## src/rtl/bcd_pkg.sv

```systemverilog
// Shared definitions for the sequential binary-to-BCD converter.
// Latency: n/a (types and constants only).
// Backpressure: n/a.
package bcd_pkg;

  // Converter FSM states
  typedef enum logic [1:0] {
    IDLE  = 2'd0,
    SHIFT = 2'd1,
    DONE  = 2'd2
  } state_e;

  // Number of BCD digits produced; matches the three LED_driver digit inputs
  localparam int NDIG = 3;

  // Largest value representable in NDIG digits
  localparam int BCD_MAX = 999;

endpackage

```

## src/rtl/bcd_add3.sv

```systemverilog
// Double-dabble nibble adjust: a BCD nibble >= 5 gets +3 before the next shift.
// Latency: purely combinational, zero cycles.
// Backpressure: none, no handshake.
module bcd_add3 (
  input  logic [3:0] nib_i,
  output logic [3:0] nib_o
);

  assign nib_o = (nib_i >= 4'd5) ? (nib_i + 4'd3) : nib_i;

endmodule

```

## src/rtl/bin_to_bcd_seq.sv

```systemverilog
// Sequential shift-add-3 binary-to-BCD converter feeding LED_driver digits x0..x2.
// Latency: start in cycle 0 -> done and new digits in cycle W+1; accepts every W+2 cycles.
// Backpressure: start is dropped (not queued) while busy or in DONE; BCD_SAT_EN clamps overflow to 999.
module bin_to_bcd_seq
  import bcd_pkg::*;
#(
  parameter int W = 10
) (
  input  logic         clock,
  input  logic         reset_n,
  input  logic         start,
  input  logic [W-1:0] bin,
  output logic         busy,
  output logic         done,
  output logic         ovf,
  output logic [3:0]   x0,
  output logic [3:0]   x1,
  output logic [3:0]   x2
);

  localparam int CW = $clog2(W + 1);
  localparam int AW = 4 * NDIG + 1;   // accumulator keeps the carry into thousands

  state_e          state_q, state_d;
  logic [W-1:0]    sreg_q, sreg_d;
  logic [AW-1:0]   acc_q, acc_d;
  logic [CW-1:0]   cnt_q, cnt_d;
  logic            big_q, big_d;      // sampled bin already exceeds BCD_MAX
  logic            load;

  logic [AW-1:0]   adj;
  logic [AW+W-1:0] cat_sh;
  logic [AW-1:0]   acc_sh;
  logic [W-1:0]    sreg_sh;
  logic            ovf_d;
  logic [4*NDIG-1:0] dig_d;

  logic            done_q, ovf_q;
  logic [3:0]      x0_q, x1_q, x2_q;

  // Add-3 adjust on each BCD nibble; the thousands carry bit passes through
  for (genvar g = 0; g < NDIG; g++) begin : g_adj
    bcd_add3 u_add3 (
      .nib_i (acc_q[4*g +: 4]),
      .nib_o (adj[4*g +: 4])
    );
  end
  assign adj[AW-1] = acc_q[AW-1];

  // One double-dabble step: shift {adjusted acc, sreg} left by one
  assign cat_sh  = {adj[AW-2:0], sreg_q, 1'b0};
  assign acc_sh  = cat_sh[AW+W-1 -: AW];
  assign sreg_sh = cat_sh[W-1:0];

  // Result selection from the final shifted accumulator
  always_comb begin
    ovf_d = acc_sh[AW-1] | big_q;
`ifdef BCD_SAT_EN
    dig_d = ovf_d ? {NDIG{4'h9}} : acc_sh[4*NDIG-1:0];
`else
    dig_d = acc_sh[4*NDIG-1:0];
`endif
  end

  // Next-state logic: capture on start, W shift steps, one DONE cycle
  always_comb begin
    state_d = state_q;
    sreg_d  = sreg_q;
    acc_d   = acc_q;
    cnt_d   = cnt_q;
    big_d   = big_q;
    load    = 1'b0;
    case (state_q)
      IDLE: begin
        if (start) begin
          sreg_d  = bin;
          acc_d   = '0;
          cnt_d   = CW'(W);
          big_d   = (32'(bin) > 32'(BCD_MAX));
          state_d = SHIFT;
        end
      end
      SHIFT: begin
        sreg_d = sreg_sh;
        acc_d  = acc_sh;
        cnt_d  = cnt_q - CW'(1);
        if (cnt_q == CW'(1)) begin
          load    = 1'b1;
          state_d = DONE;
        end
      end
      DONE: begin
        state_d = IDLE;
      end
      default: begin
        state_d = IDLE;
      end
    endcase
  end

  // Conversion datapath and FSM state registers
  always_ff @(posedge clock or negedge reset_n) begin
    if (!reset_n) begin
      state_q <= IDLE;
      sreg_q  <= '0;
      acc_q   <= '0;
      cnt_q   <= '0;
      big_q   <= 1'b0;
    end else begin
      state_q <= state_d;
      sreg_q  <= sreg_d;
      acc_q   <= acc_d;
      cnt_q   <= cnt_d;
      big_q   <= big_d;
    end
  end

  // Displayed digits change only when entering DONE, so partial values never show
  always_ff @(posedge clock or negedge reset_n) begin
    if (!reset_n) begin
      done_q <= 1'b0;
      ovf_q  <= 1'b0;
      x0_q   <= 4'h0;
      x1_q   <= 4'h0;
      x2_q   <= 4'h0;
    end else begin
      done_q <= load;
      if (load) begin
        ovf_q <= ovf_d;
        x0_q  <= dig_d[3:0];
        x1_q  <= dig_d[7:4];
        x2_q  <= dig_d[11:8];
      end
    end
  end

  assign busy = (state_q != IDLE);
  assign done = done_q;
  assign ovf  = ovf_q;
  assign x0   = x0_q;
  assign x1   = x1_q;
  assign x2   = x2_q;

endmodule

```

## config.mk

```make
export PLATFORM = ihp-sg13g2
export DESIGN_NAME = bin_to_bcd_seq
export DESIGN_NICKNAME = d
export VERILOG_FILES = /design/src/rtl/bcd_pkg.sv /design/src/rtl/bcd_add3.sv /design/src/rtl/bin_to_bcd_seq.sv
export SDC_FILE = /design/constraint.sdc
export NUM_CORES = 1
export LEC_CHECK = 0
export BUFFER_PORTS_ARGS = -buffer_cell sg13g2_buf_4
export CAP_MARGIN = 10
export CELL_PAD_IN_SITES_DETAIL_PLACEMENT = 1
export CELL_PAD_IN_SITES_GLOBAL_PLACEMENT = 2
export CORE_AREA = 20 20 117 140
export CTS_CLUSTER_SIZE = 6
export DETAILED_ROUTE_END_ITERATION = 8
export DIE_AREA = 0 0 137 160
export GPL_TIMING_DRIVEN = 0
export PLACE_DENSITY_LB_ADDON = 0.1
export SKIP_CTS_REPAIR_TIMING = 1
export SLEW_MARGIN = 20
export SYNTH_ARGS = -nofsm -noshare
export SYNTH_HDL_FRONTEND = slang
export SYNTH_SLANG_ARGS = --single-unit
```

## constraint.sdc

```tcl
create_clock -name clock -period 2.4 [get_ports clock]
set_input_delay 0.24 -clock clock [delete_from_list [all_inputs] [get_ports clock]]
set_output_delay 0.24 -clock clock [all_outputs]
set_load 0.02 [all_outputs]
```

Word level (Yosys, flattened, before mapping)
Index checks and enable logic that the tools add are counted.
{"block": "word_totals", "out_inout_bits": 15, "register_bits": 43, "rom_bits": 0, "latch_bits": 0, "ram_bits": 0, "mem_count": 0, "input_bits": 13}
{"block": "classes", "mul": 0, "n_mux": 14, "n_bitwise": 1, "shift": 0, "div": 0, "n_lt_le_gt_ge": 4, "addsub": 4, "n_eq_ne": 4, "n_reduce_logical": 6}
{"cell": "$pmux 12 s2", "count": 1}
{"cell": "$pmux 10 s2", "count": 1}
{"cell": "$mux 4", "count": 4}
{"cell": "$add 4x2->4 const B", "count": 3}
{"cell": "$ge 4x3->1 const B", "count": 3}
{"cell": "$mux 12", "count": 1}
{"cell": "$gt 10x10->1 const B", "count": 1}
{"cell": "$mux 10", "count": 1}
{"cell": "$pmux 4 s2", "count": 1}
{"cell": "$reduce_and 2->1", "count": 3}
{"cell": "$eq 4x1->1 const B", "count": 1}
{"cell": "$mux 2", "count": 2}
{"cell": "$ne 2x2->1 const B", "count": 2}
{"cell": "$pmux 2 s2", "count": 1}
{"cell": "$reduce_bool 2->1", "count": 2}
{"cell": "$sub 4x1->4 const B", "count": 1}
{"cell": "$eq 2x1->1 const B", "count": 1}
{"cell": "$logic_not 2->1", "count": 1}
{"cell": "$mux 1", "count": 2}
{"cell": "$or 1x1->1", "count": 1}

Longest topological paths before layout
Gate-level depths: netlist of the first run.
{"block": "depth", "depth_word": 3, "depth_mapped": 6, "ltp_nobuf": 5}

Cells and area by module
Synthesis of the first run repeated with hierarchy kept, for this count alone.
{"block": "hier_totals", "cells_unflattened": 184, "area_unflattened_um2": 3675.4}
{"module": "bin_to_bcd_seq", "instances": 1, "cells_per_inst": 145, "seq_area_each_um2": 2106.5, "area_each_um2": 3245.5}
{"module": "bcd_add3", "instances": 3, "cells_per_inst": 13, "seq_area_each_um2": 0.0, "area_each_um2": 143.3}

Least setup slack after synthesis of the first run
Ideal clock, no wire load.
{"block": "synth_path", "path_kind": "flip-flop to flip-flop", "from": "register state_q[1]", "to": "register x1_q[0] (netlist: x1[0])", "setup_ns": 0.122, "slack_ns": 1.529, "path_buffers": 1, "t_required_ns": 2.278, "arrival_ns": 0.749, "stages_incl_launch_ff": 6, "cell_sequence": "dfrbpq_1 > nand2b_2 > or3_1 > buf_4 > inv_4 > mux2_1"}
{"block": "synth_between", "elab_chain_cells": 2}
{"item": "start: declaration", "line": "bin_to_bcd_seq.sv:24", "text": "state_e state_q, state_d;"}
{"item": "start signal: assignment", "line": "bin_to_bcd_seq.sv:110", "text": "state_q <= state_d;"}
{"item": "$eq 2x1->1", "line": "bin_to_bcd_seq.sv:73", "text": "case (state_q)"}
{"item": "$mux 1", "line": "bin_to_bcd_seq.sv:73"}
{"item": "via load", "line": "bin_to_bcd_seq.sv:29", "text": "logic load;"}
{"item": "end signal: assignment", "line": "bin_to_bcd_seq.sv:131", "text": "x1_q <= dig_d[7:4];"}
{"item": "end: declaration", "line": "bin_to_bcd_seq.sv:39", "text": "logic [3:0] x0_q, x1_q, x2_q;"}
The timed path passes the listed nets, and every way through them passes these cells.
A chain may end at the register's enable or synchronous reset.

Final worst setup path of the first run
{"block": "layout_path", "from": "register state_q[1]", "to": "register ovf_q (netlist: ovf)"}
{"block": "layout_between", "elab_chain_cells": 2}
{"item": "$eq 2x1->1", "line": "bin_to_bcd_seq.sv:73"}
{"item": "$mux 1", "line": "bin_to_bcd_seq.sv:73"}
{"item": "end signal: assignment", "line": "bin_to_bcd_seq.sv:129", "text": "ovf_q <= ovf_d;"}
{"item": "end: declaration", "line": "bin_to_bcd_seq.sv:38", "text": "logic done_q, ovf_q;"}
No other way between the ends.

==> impl_results.md, run 1 <==
* Drc violations at 0
* Data arrival time at the worst-slack endpoint at 1.30 ns
* Total power density per cell area at 591 mW/mm^2
* Setup Skew at 0.00464 ns
* Average via count per standard cell at 6.32
* Routed len/inst at 28.7 um
* Number of max-capacitance violations reported at 0
* Proportion of power drawn by the clock network at 12.3%
* Type of the tightest min-delay check: input pin to flop
* X dimension of the die at 137 um
* Critical path data required time at between 2 and 3 ns
* Number of nets produced by synthesis at 222
* Int Power at between 1.5 and 2 mW
* Y dimension of the die at roughly 160 um
* I/O pin count at 28
* Final Cycle Share at roughly 50%
* Global-route wire length before repair at 12400 um
* Final Wtd Congestion at 0.506
* CTS sink count at 43
* Final Routed Wirelength at 7620 um
* Die area at about 0.022 sq mm
* Sink of the worst hold path: sreg_q[0]$_DFFE_PN0P_
* Antenna violation net count after detailed routing at 0
* Hold path depth at 3
* Clock edge transition at the registers on the reported setup and hold paths at 0.05 ns
* Placement Cell Area at 0.00415 sq mm
* Global route overflow at 0
* Number of placement rows at 31
* Largest net degree at the start of global routing at 9
* Clock Tree Buf Depth at 2
* Global Route Usage Sum at under 10%
* Half-perimeter wire length after detailed placement at 5780 um
* Depth of the CTS H-tree at 3
* Portion of total power attributed to combinational logic at between 20% and 30%
* Placeable core region at around 0.011 sq mm
* Type of element launching the critical path: flop
* Area added between synthesis and finish at 18.1%
* Layout cell share with drive strength beyond 1 at between 10% and 20%
* Worst slew pin tran at between 0.2 and 0.3 ns
* Routed length on Metal3 at 3390 um
* Final instance count without filler cells at between 200 and 300
* Proportion of total power due to net switching at 27.6%
* Worst-skew pair later-pin latency at 0.23 ns
* Post-synthesis average cell area at 17.4 sq um
* Post-synth design cell area at 0.00365 sq mm
* Hold Worst Slack at 0.180 ns
* Starting Density at 32.3%
* Sum of negative setup slack at 0 ns
* Quantity of I/O buffers inserted on ports at 27
* Finished layout cell area at around 0.0043 sq mm
* Placed instance count at approximately 250
* Antenna diode count at 0
* Wire length the detailed router placed on Metal2 at 4110 um
* Setup repair after global routing missed its margin: no
* Category of the most critical setup path: flop to flop
* Achievable Freq at 835 MHz
* CTS Root Cell: sg13g2_buf_4
* Critical register-to-register path startpoint: state_q[1]$_DFFE_PN0P_
* Worst Hold Launch: bin[0]
* Design Power at 2.54 mW
* Sequential area share after synthesis at 57.8%
* Vias in the first global route at about 1800
* Register bit count reported by yosys at 43
* Relative max-transition margin at between 80% and 90%
* Outcome: completed
* Critical Path Sink Type: flop
* Number of max-fanout violations in the final report at 0
* Worst reg2reg setup slack at 1.20 ns
* DRT Pass-1 Iters at 4
* Max VDD drop at 2500 uV
* Relative contribution of sequential cells to total power at between 50 and 60%
* Cell depth of the worst flop-to-flop path at 6
* Number of setup violations in the final report at 0
* TritonCTS clock tree: built
* Number of DRC violations after detailed-routing iteration 0 at 61
* Final number of hold-violating endpoints at 0
* Static leakage power at about 440 nW
* Overall via count from detail_route at 1674
* Distinct cells, synth at 25
* Ys flop type: sg13g2_dfrbpq_1
* Min cycle time layout at 1.20 ns
* Nets at 275
* Tap cell count at 0
* Endpoint of the worst-slack reg-to-reg timing path: ovf$_DFFE_PN0P_
* Post-synthesis instance total at 209
* Initial antenna violation count at 0
* Pins Over Slew Limit at 0
* CP max FO at 8
* Inserted Clock Buffers at 9
* Synth Warn # at 1
* Net Sw Power at 0.704 mW
* Wire length on Metal4 at 118 um
==> Yosys cell counts, types with 2 or more instances <==
cell type	n	share of area, %
sg13g2_dfrbpq_1	43	58
sg13g2_o21ai_1	42	10
sg13g2_nand2_1	27	5.4
sg13g2_a22oi_1	17	5.1
sg13g2_inv_1	12	1.8
sg13g2_nor2b_1	10	2.5
sg13g2_nor2_1	8	1.6
sg13g2_nor3_1	6	1.5
sg13g2_a21oi_1	5	1.2
sg13g2_buf_1	5	1.0
sg13g2_mux2_1	5	2.5
sg13g2_or2_1	5	1.2
sg13g2_a21o_1	4	1.4
sg13g2_buf_2	4	1.0
sg13g2_xnor2_1	4	1.6
sg13g2_nand2b_1	2	0.50
sg13g2_nand3_1	2	0.50
==> power groups by stage <==
stage	logic, mW	clock network, mW	registers [mW]
finish	0.734	0.313	1.50
global route	0.838	0.355	1.52
CTS	0.753	0.325	1.50
detailed placement	0.753	0	1.51
global placement	0.720	0	1.51
floorplan	0.409	0	1.53
==> layout make-up <==
type,instances,area (sq um)
Inverter,13,76.2
Clock buffer,9,131
Clock inverter,5,27.2
Fill cell,802,7000
Sequential cell,43,2110
Buffer,11,111
Timing Repair Buffer,42,501
Multi-Input combinational cell,142,1350
==> critical path, stage by stage, from the launching register on <==
cell	delay, ns
sg13g2_dfrbpq_1	0.22
sg13g2_nand2b_2	0.16
sg13g2_or3_1	0.17
sg13g2_buf_4	0.12
sg13g2_buf_8	0.09
sg13g2_buf_1	0.17
sg13g2_a22oi_1	0.13
==> sequential cells by signal, summed over array words and instances, names as in the netlist <==
signal,count
acc_q,12
big_q,1
cnt_q,4
done,1
ovf,1
sreg_q,10
state_q,2
x0,4
x1,4
x2,4
==> worst max-delay path by stage <==
stage               depth (start not counted)                   start  slack, ns                    end
floorplan                                   5  state_q[1]$_DFFE_PN0P_       1.53      x1[0]$_DFFE_PN0P_
global placement                            6                   start       1.33      big_q$_DFFE_PN0P_
detailed placement                          8                   start       1.17  sreg_q[7]$_DFFE_PN0P_
CTS                                         6  state_q[1]$_DFFE_PN0P_       1.16        ovf$_DFFE_PN0P_
global route                                6  state_q[1]$_DFFE_PN0P_       1.08        ovf$_DFFE_PN0P_
finish                                      6  state_q[1]$_DFFE_PN0P_       1.20        ovf$_DFFE_PN0P_
==> stage by stage <==
step / utilization [%] / setup WS, ns
global route: 38.1 / 1.08
CTS: 38.1 / 1.16
global placement: 35.7 / 1.33
detailed placement: 36.7 / 1.17
finish: 38.1 / 1.20
floorplan: - / 1.53
==> layout by cell type, fill, tap and decap left out, drive strengths merged <==
cell type   n
a21o        4
a21oi       5
a22oi      17
buf        62
dfrbpq     43
inv        18
mux2        5
nand2      27
nand2b      3
nand3       2
nand3b      1
nand4       1
nor2        8
nor2b      10
nor3        6
nor4        1
o21ai      42
or2         5
or3         1
xnor2       4
==> logic make-up after synthesis <==
logic type / Yosys count / synth area share, %
compound gates: 68 / 18.1
simple gates: 65 / 14.9
flops: 43 / 57.8
buf+inv: 24 / 5.13
mux: 5 / 2.49
xor+xnor: 4 / 1.59
==> per-layer routing <==
metal	GRT usage, %	part of all wire, %
Metal2	13.4	54
Metal3	7.98	45
Metal4	0	1.5
Metal5	0	0
(Power assumes the default switching activity.)
==> inputs of run 2 (changes only) <==
==> constraint.sdc (replaced) <==
create_clock -name clock -period 1.1 [get_ports clock]
set_input_delay 0.11 -clock clock [delete_from_list [all_inputs] [get_ports clock]]
set_output_delay 0.11 -clock clock [all_outputs]
set_load 0.02 [all_outputs]
==> impl_results.md, run 2 (same netlist as run 1, synthesis figures left out) <==
* Outcome: completed
* Starting Density at 32.3% (unchanged)
* Most common library cell in the layout ignoring fill and taps: sg13g2_o21ai_1
* Inserted Clock Buffers at 9 (unchanged)
* Worst Hold Launch: bin[0]
* Final number of hold-violating endpoints at 0 (unchanged)
* Global-route wire length before repair at 12400 um (unchanged)
* Hold path depth at 3 (unchanged)
* Int Power at 4.05 mW (+120%)
* Setup Skew at 0.00365 ns (-0.000989 ns)
* Static leakage power at 435 nW (-0.49%)
* Worst slew pin tran at 0.271 ns (+0.0134 ns)
* Wire length on Metal4 at 99 um (-16%)
* Critical path data required time at 1.21 ns (-1.29 ns)
* Proportion of total power due to net switching at 27.6% (-0.085 points)
* Critical Path Sink Type: flop
* X dimension of the die at 137 um (unchanged)
* Worst setup slack before clock tree synthesis at -0.112 ns (-1.28 ns)
* Worst-skew pair later-pin latency at 0.23 ns (about the same)
* Wire length the detailed router placed on Metal2 at 4180 um (+1.9%)
* Number of DRC violations after detailed-routing iteration 0 at 68 (+11%)
* Total power density per cell area at 1280 mW/mm^2 (+120%)
* Type of element launching the critical path: flop
* Relative contribution of sequential cells to total power at 58.5% (-0.4 points)
* Critical register-to-register path startpoint: state_q[1]$_DFFE_PN0P_
* Max VDD drop at 5560 uV (+120%)
* Pins Over Slew Limit at 0 (unchanged)
* Number of setup violations in the final report at 0 (unchanged)
* Tap cell count at 0 (unchanged)
* Finished layout cell area at 0.00436 sq mm (+1.2%)
* Worst reg2reg setup slack at 0.08 ns (-1.13 ns)
* Data arrival time at the worst-slack endpoint at 1.14 ns (-0.16 ns)
* Net Sw Power at 1.54 mW (+120%)
* Number of placement rows at 31 (unchanged)
* Half-perimeter wire length after detailed placement at 5780 um (unchanged)
* CTS sink count at 43 (unchanged)
* Largest net degree at the start of global routing at 9 (unchanged)
* Portion of total power attributed to combinational logic at 29.3% (+0.4 points)
* Die area at 0.0219 sq mm (unchanged)
* Antenna diode count at 0 (unchanged)
* Fillcell total at 798 (-0.50%)
* Biggest registers after layout: acc_q (12), sreg_q (10)
* Area added between synthesis and finish at 19.5%
* Initial antenna violation count at 0 (unchanged)
* Number of max-capacitance violations reported at 0 (unchanged)
* Y dimension of the die at 160 um (unchanged)
* Nets at 277 (+0.73%)
* Number of flip-flops in the largest register at 12 (unchanged)
* Antenna violation net count after detailed routing at 0 (unchanged)
* I/O pin count at 28 (unchanged)
* CP max FO at 8 (unchanged)
* Cell depth of the worst flop-to-flop path at 6 (unchanged)
* Average via count per standard cell at 6.31 (-0.16%)
* Placement Cell Area at 0.00415 sq mm (unchanged)
* Depth of the CTS H-tree at 3 (unchanged)
* Clock Tree Buf Depth at 2 (unchanged)
* Routed len/inst at 28.6 um (-0.58%)
* Global route overflow at 0 (unchanged)
* Layout cell share with drive strength beyond 1 at 18.7% (+2.1 points)
* Overall via count from detail_route at 1684 (+0.60%)
* Type of the tightest min-delay check: input pin to flop
* Endpoint of the worst-slack reg-to-reg timing path: acc_q[3]$_DFFE_PN0P_
* Clock edge transition at the registers on the reported setup and hold paths at 0.05 ns (about the same)
* Category of the most critical setup path: flop to flop
* Quantity of I/O buffers inserted on ports at 27 (unchanged)
* Global Route Usage Sum at 5.18% (unchanged)
* Vias in the first global route at 1802 (unchanged)
* Drc violations at 0 (unchanged)
* Placeable core region at 0.0113 sq mm (unchanged)
* Commonest cells after routing, fill and taps aside: sg13g2_o21ai_1 (42), sg13g2_dfrbpq_1 (41), sg13g2_buf_4 (39)
* DRT Pass-1 Iters at 4 (unchanged)
* Relative max-transition margin at 89.2% (-0.54 points)
* Min cycle time layout at 1.02 ns (-0.173 ns)
* TritonCTS clock tree: built
* Achievable Freq at 976 MHz (+17%)
* CTS Root Cell: sg13g2_buf_4
* Top register by number of flip-flops: acc_q
* Proportion of power drawn by the clock network at 12.2% (about the same)
* Setup slack of the critical path after layout at 0.0754 ns (-1.13 ns)
* Final Wtd Congestion at 0.506 (unchanged)
* Final Cycle Share at 93.1% (+43 points)
* Sink of the worst hold path: sreg_q[0]$_DFFE_PN0P_
* Routed length on Metal3 at 3340 um (-1.4%)
* Number of max-fanout violations in the final report at 0 (unchanged)
* Final Routed Wirelength at 7630 um (+0.17%)
==> run 2: cell types whose count changed in the layout (fill, tap and decap cells not counted), sizes merged <==
cell	before	now
buf	62	64
==> run 2: through the flow <==
step / power, mW / hold WS (ns) / instances / utilization (%) / setup TNS, ns
6_report: 5.59 / 0.0511 / 267 / 38.5 / 0
5_1_grt: 5.97 / 0.0500 / 267 / 38.5 / -0.0143
4_1_cts: 5.63 / 0.0418 / 265 / 38.1 / -1.19
3_5_place_dp: 4.94 / 0.279 / 251 / 36.7 / -0.788
3_3_place_gp: 4.87 / 0.276 / 236 / 35.7 / 0
2_1_floorplan: 4.23 / 0.207 / 209 / - / 0
==> run 2: area by class of cell <==
type	instances	area (sq um)	share of cell area, %
clock buffer	9	131	3.00
multi-input combinational	142	1360	31.1
timing repair buffer	44	537	12.3
buffer	11	120	2.75
sequential	43	2110	48.4
inverter	13	76.2	1.75
clock inverter	5	27.2	0.624
==> run 2: worst max-delay path, cell delays in order, from the launching register on <==
cell,delay (ns)
sg13g2_dfrbpq_2,0.22
sg13g2_nand2b_2,0.11
sg13g2_buf_1,0.12
sg13g2_buf_1,0.21
sg13g2_nor3_1,0.09
sg13g2_o21ai_1,0.10
sg13g2_nand2_1,0.06
==> run 2: power groups by stage <==
stage                     sequential, mW  combinational (mW)  clock [mW]
after floorplan                     3.34               0.893           0
after CTS                           3.27                1.64       0.710
final                               3.27                1.64       0.681
after detailed placement            3.30                1.64           0
after global placement              3.30                1.57           0
after global routing                3.33                1.87       0.774
==> run 2: layer usage <==
| metal | share of wire [%] | track usage, % |
|---|---|---|
| Metal2 | 55 | 13.4 |
| Metal3 | 44 | 7.98 |
| Metal4 | 1.3 | 0 |
| Metal5 | 0 | 0 |
==> run 2: how the worst max path moves through the flow <==
stage	start	to	slack [ns]	cells after the start
global route	state_q[1]$_DFFE_PN0P_	acc_q[3]$_DFFE_PN0P_	-0.01	6
global placement	state_q[1]$_DFFE_PN0P_	x2[0]$_DFFE_PN0P_	0.07	5
floorplan	state_q[1]$_DFFE_PN0P_	x1[0]$_DFFE_PN0P_	0.23	5
CTS	state_q[1]$_DFFE_PN0P_	ovf$_DFFE_PN0P_	-0.14	6
finish	state_q[1]$_DFFE_PN0P_	acc_q[3]$_DFFE_PN0P_	0.08	6
detailed placement	state_q[1]$_DFFE_PN0P_	ovf$_DFFE_PN0P_	-0.11	6
==> inputs of run 3 (changes only) <==
--- a/config.mk
+++ b/config.mk
@@ -9,10 +9,10 @@
 export CAP_MARGIN = 10
 export CELL_PAD_IN_SITES_DETAIL_PLACEMENT = 1
 export CELL_PAD_IN_SITES_GLOBAL_PLACEMENT = 2
-export CORE_AREA = 20 20 117 140
+export CORE_AREA = 20 20 127 130
 export CTS_CLUSTER_SIZE = 6
 export DETAILED_ROUTE_END_ITERATION = 8
-export DIE_AREA = 0 0 137 160
+export DIE_AREA = 0 0 147 150
 export GPL_TIMING_DRIVEN = 0
 export PLACE_DENSITY_LB_ADDON = 0.1
 export SKIP_CTS_REPAIR_TIMING = 1
==> impl_results.md, run 3 (same netlist as run 1, synthesis figures left out) <==
* Starting Density at 32.3% (+0.078 points)
* Y dimension of the die at 150 um (-6.3%)
* Number of DRC violations after detailed-routing iteration 0 at 60 (-12%)
* Type of element launching the critical path: flop
* Number of max-fanout violations in the final report at 0 (unchanged)
* Combined buffer and inverter count along the critical path at 3 (+1)
* Relative contribution of sequential cells to total power at 58.3% (-0.2 points)
* Global Route Usage Sum at 4.99% (-0.18 points)
* Nets at 276 (-0.36%)
* Achievable Freq at 987 MHz (+1.1%)
* Overall via count from detail_route at 1678 (-0.36%)
* Final Wtd Congestion at 0.505 (-0.18%)
* Type of the tightest min-delay check: input pin to flop
* TritonCTS clock tree: built
* Placeable core region at 0.0113 sq mm (-0.24%)
* Critical path data required time at 1.20 ns (about the same)
* Slowest stage cell, crit path: sg13g2_dfrbpq_2
* Vias in the first global route at 1846 (+2.4%)
* Int Power at 4.05 mW (about the same)
* Worst slew pin tran at 0.285 ns (+0.0142 ns)
* Initial antenna violation count at 0 (unchanged)
* Worst path max stage delay at 0.21 ns (about the same)
* Final Routed Wirelength at 7500 um (-1.7%)
* Final instance count without filler cells at 266 (-0.37%)
* Most common library cell in the layout ignoring fill and taps: sg13g2_o21ai_1
* Clock edge transition at the registers on the reported setup and hold paths at 0.05 ns (about the same)
* CP dominant cell by count: sg13g2_buf_4
* Net Sw Power at 1.55 mW (+0.58%)
* Inserted Clock Buffers at 9 (unchanged)
* I/O pin count at 28 (unchanged)
* Area added between synthesis and finish at 19.2%
* Worst reg2reg setup slack at 0.09 ns (about the same)
* Layout cell share with drive strength beyond 1 at 19.5% (+0.82 points)
* Final Cycle Share at 92.1% (-1.0 points)
* Proportion of total power due to net switching at 27.7% (+0.12 points)
* Total power density per cell area at 1290 mW/mm^2 (+0.42%)
* Number of flip-flops in the largest register at 12 (unchanged)
* Half-perimeter wire length after detailed placement at 5480 um (-5.2%)
* Data arrival time at the worst-slack endpoint at 1.11 ns (-0.03 ns)
* Setup repair after global routing missed its margin: no
* Critical Path Sink Type: flop
* Category of the most critical setup path: flop to flop
* Setup Skew at 0.00829 ns (+0.00464 ns)
* Relative max-transition margin at 88.6% (-0.57 points)
* X dimension of the die at 147 um (+7.3%)
* Ordered list of cells on the worst path: nand2b_2 > or3_1 > buf_4 > buf_8 > buf_4 > o21ai_1
* Antenna violation net count after detailed routing at 0 (unchanged)
* Kind of cell adding the most delay to the critical path: simple AND/OR/NAND/NOR gates
* Depth of the CTS H-tree at 3 (unchanged)
* Drc violations at 0 (unchanged)
* Commonest cells after routing, fill and taps aside: sg13g2_o21ai_1 (42), sg13g2_buf_4 (40), sg13g2_dfrbpq_1 (40)
* Die area at 0.0221 sq mm (+0.59%)
* CTS sink count at 43 (unchanged)
* Antenna diode count at 0 (unchanged)
* Max VDD drop at 11400 uV (+110%)
* Clock Tree Buf Depth at 2 (unchanged)
* Proportion of power drawn by the clock network at 12.4% (+0.2 points)
* Global route overflow at 0 (unchanged)
* Average via count per standard cell at 6.31 (about the same)
* Top register by number of flip-flops: acc_q
* Number of placement rows at 28 (-9.7%)
* Min cycle time layout at 1.01 ns (-0.0115 ns)
* Number of setup violations in the final report at 0 (unchanged)
* DRT Pass-1 Iters at 4 (unchanged)
* Biggest registers after layout: acc_q (12), sreg_q (10)
* Pins Over Slew Limit at 0 (unchanged)
* Static leakage power at 430 nW (-1.1%)
* Largest net degree at the start of global routing at 9 (unchanged)
* Routed len/inst at 28.2 um (-1.4%)
* CP max FO at 8 (unchanged)
* Global-route wire length before repair at 11900 um (-3.9%)
* Final number of hold-violating endpoints at 0 (unchanged)
* Quantity of I/O buffers inserted on ports at 27 (unchanged)
* Portion of total power attributed to combinational logic at 29.3% (about the same)
* Worst-skew pair later-pin latency at 0.23 ns (about the same)
* CTS Root Cell: sg13g2_buf_4
* Tap cell count at 0 (unchanged)
* Outcome: completed
* Design Power at 5.60 mW (+0.13%)
* Placed instance count at 251 (unchanged)
* Number of max-capacitance violations reported at 0 (unchanged)
## run 3: cell types whose count changed in the layout (fill, tap and decap cells not counted)
cell	before	now
sg13g2_buf_4	39	40
sg13g2_buf_1	19	17
sg13g2_buf_8	2	1
sg13g2_buf_2	4	5
sg13g2_dfrbpq_1	41	40
sg13g2_dfrbpq_2	2	3
## run 3: final cells by class
type,instances,area (sq um)
clock buffer,9,131
fill,809,6930
buffer,11,111
timing repair buffer,43,532
sequential,43,2110
multi-input combinational,142,1360
clock inverter,5,27.2
inverter,13,76.2
## run 3: power by group through the flow
| stage | Sequential, mW | Clock (mW) | Combinational (mW) |
|---|---|---|---|
| floorplan | 3.34 | 0 | 0.893 |
| global placement | 3.29 | 0 | 1.57 |
| detailed placement | 3.29 | 0 | 1.64 |
| CTS | 3.26 | 0.716 | 1.65 |
| global route | 3.33 | 0.780 | 1.85 |
| finish | 3.26 | 0.696 | 1.64 |
## run 3: worst min-delay path, delay by kind of cell
family | cells | cell delay (ns)
AOI/OAI and AO/OA | 1 | 0.05
buffers and inverters | 2 | 0.09
## run 3: worst paths after layout
kind                            depth (start not counted)                     to              startpoint
worst max-delay path                                    6      x0[3]$_DFFE_PN0P_  state_q[1]$_DFFE_PN0P_
worst min-delay path                                    3  sreg_q[0]$_DFFE_PN0P_                  bin[0]
worst max register to register                          6      x0[3]$_DFFE_PN0P_  state_q[1]$_DFFE_PN0P_
worst min register to register                          2      x1[2]$_DFFE_PN0P_       x1[2]$_DFFE_PN0P_
max in group asynchronous                               3        ovf$_DFFE_PN0P_                 reset_n
min in group asynchronous                               2  sreg_q[8]$_DFFE_PN0P_                 reset_n
## run 3: layer usage
| layer | vias to the layer above | wire, um | global-route usage [%] |
|---|---|---|---|
| Metal1 | 868 | - | - |
| Metal4 | 0 | 82 | 0 |
| Metal2 | 790 | 3760 | 11.8 |
| Metal3 | 20 | 3660 | 8.54 |
| Metal5 | - | 0 | 0 |
## run 3: through the flow
step	worst slack, ns	util (%)	setup TNS (ns)	instance area (sq um)	hold slack, ns
3_5_place_dp	-0.0762	36.8	-1.08	4150	0.279
2_1_floorplan	0.229	-	0	3650	0.207
6_report	0.0869	38.5	0	4350	0.0426
5_1_grt	0.0133	38.5	0	4350	0.0143
4_1_cts	-0.0965	38.2	-1.58	4310	0.0355
3_3_place_gp	0.104	35.8	0	4040	0.275
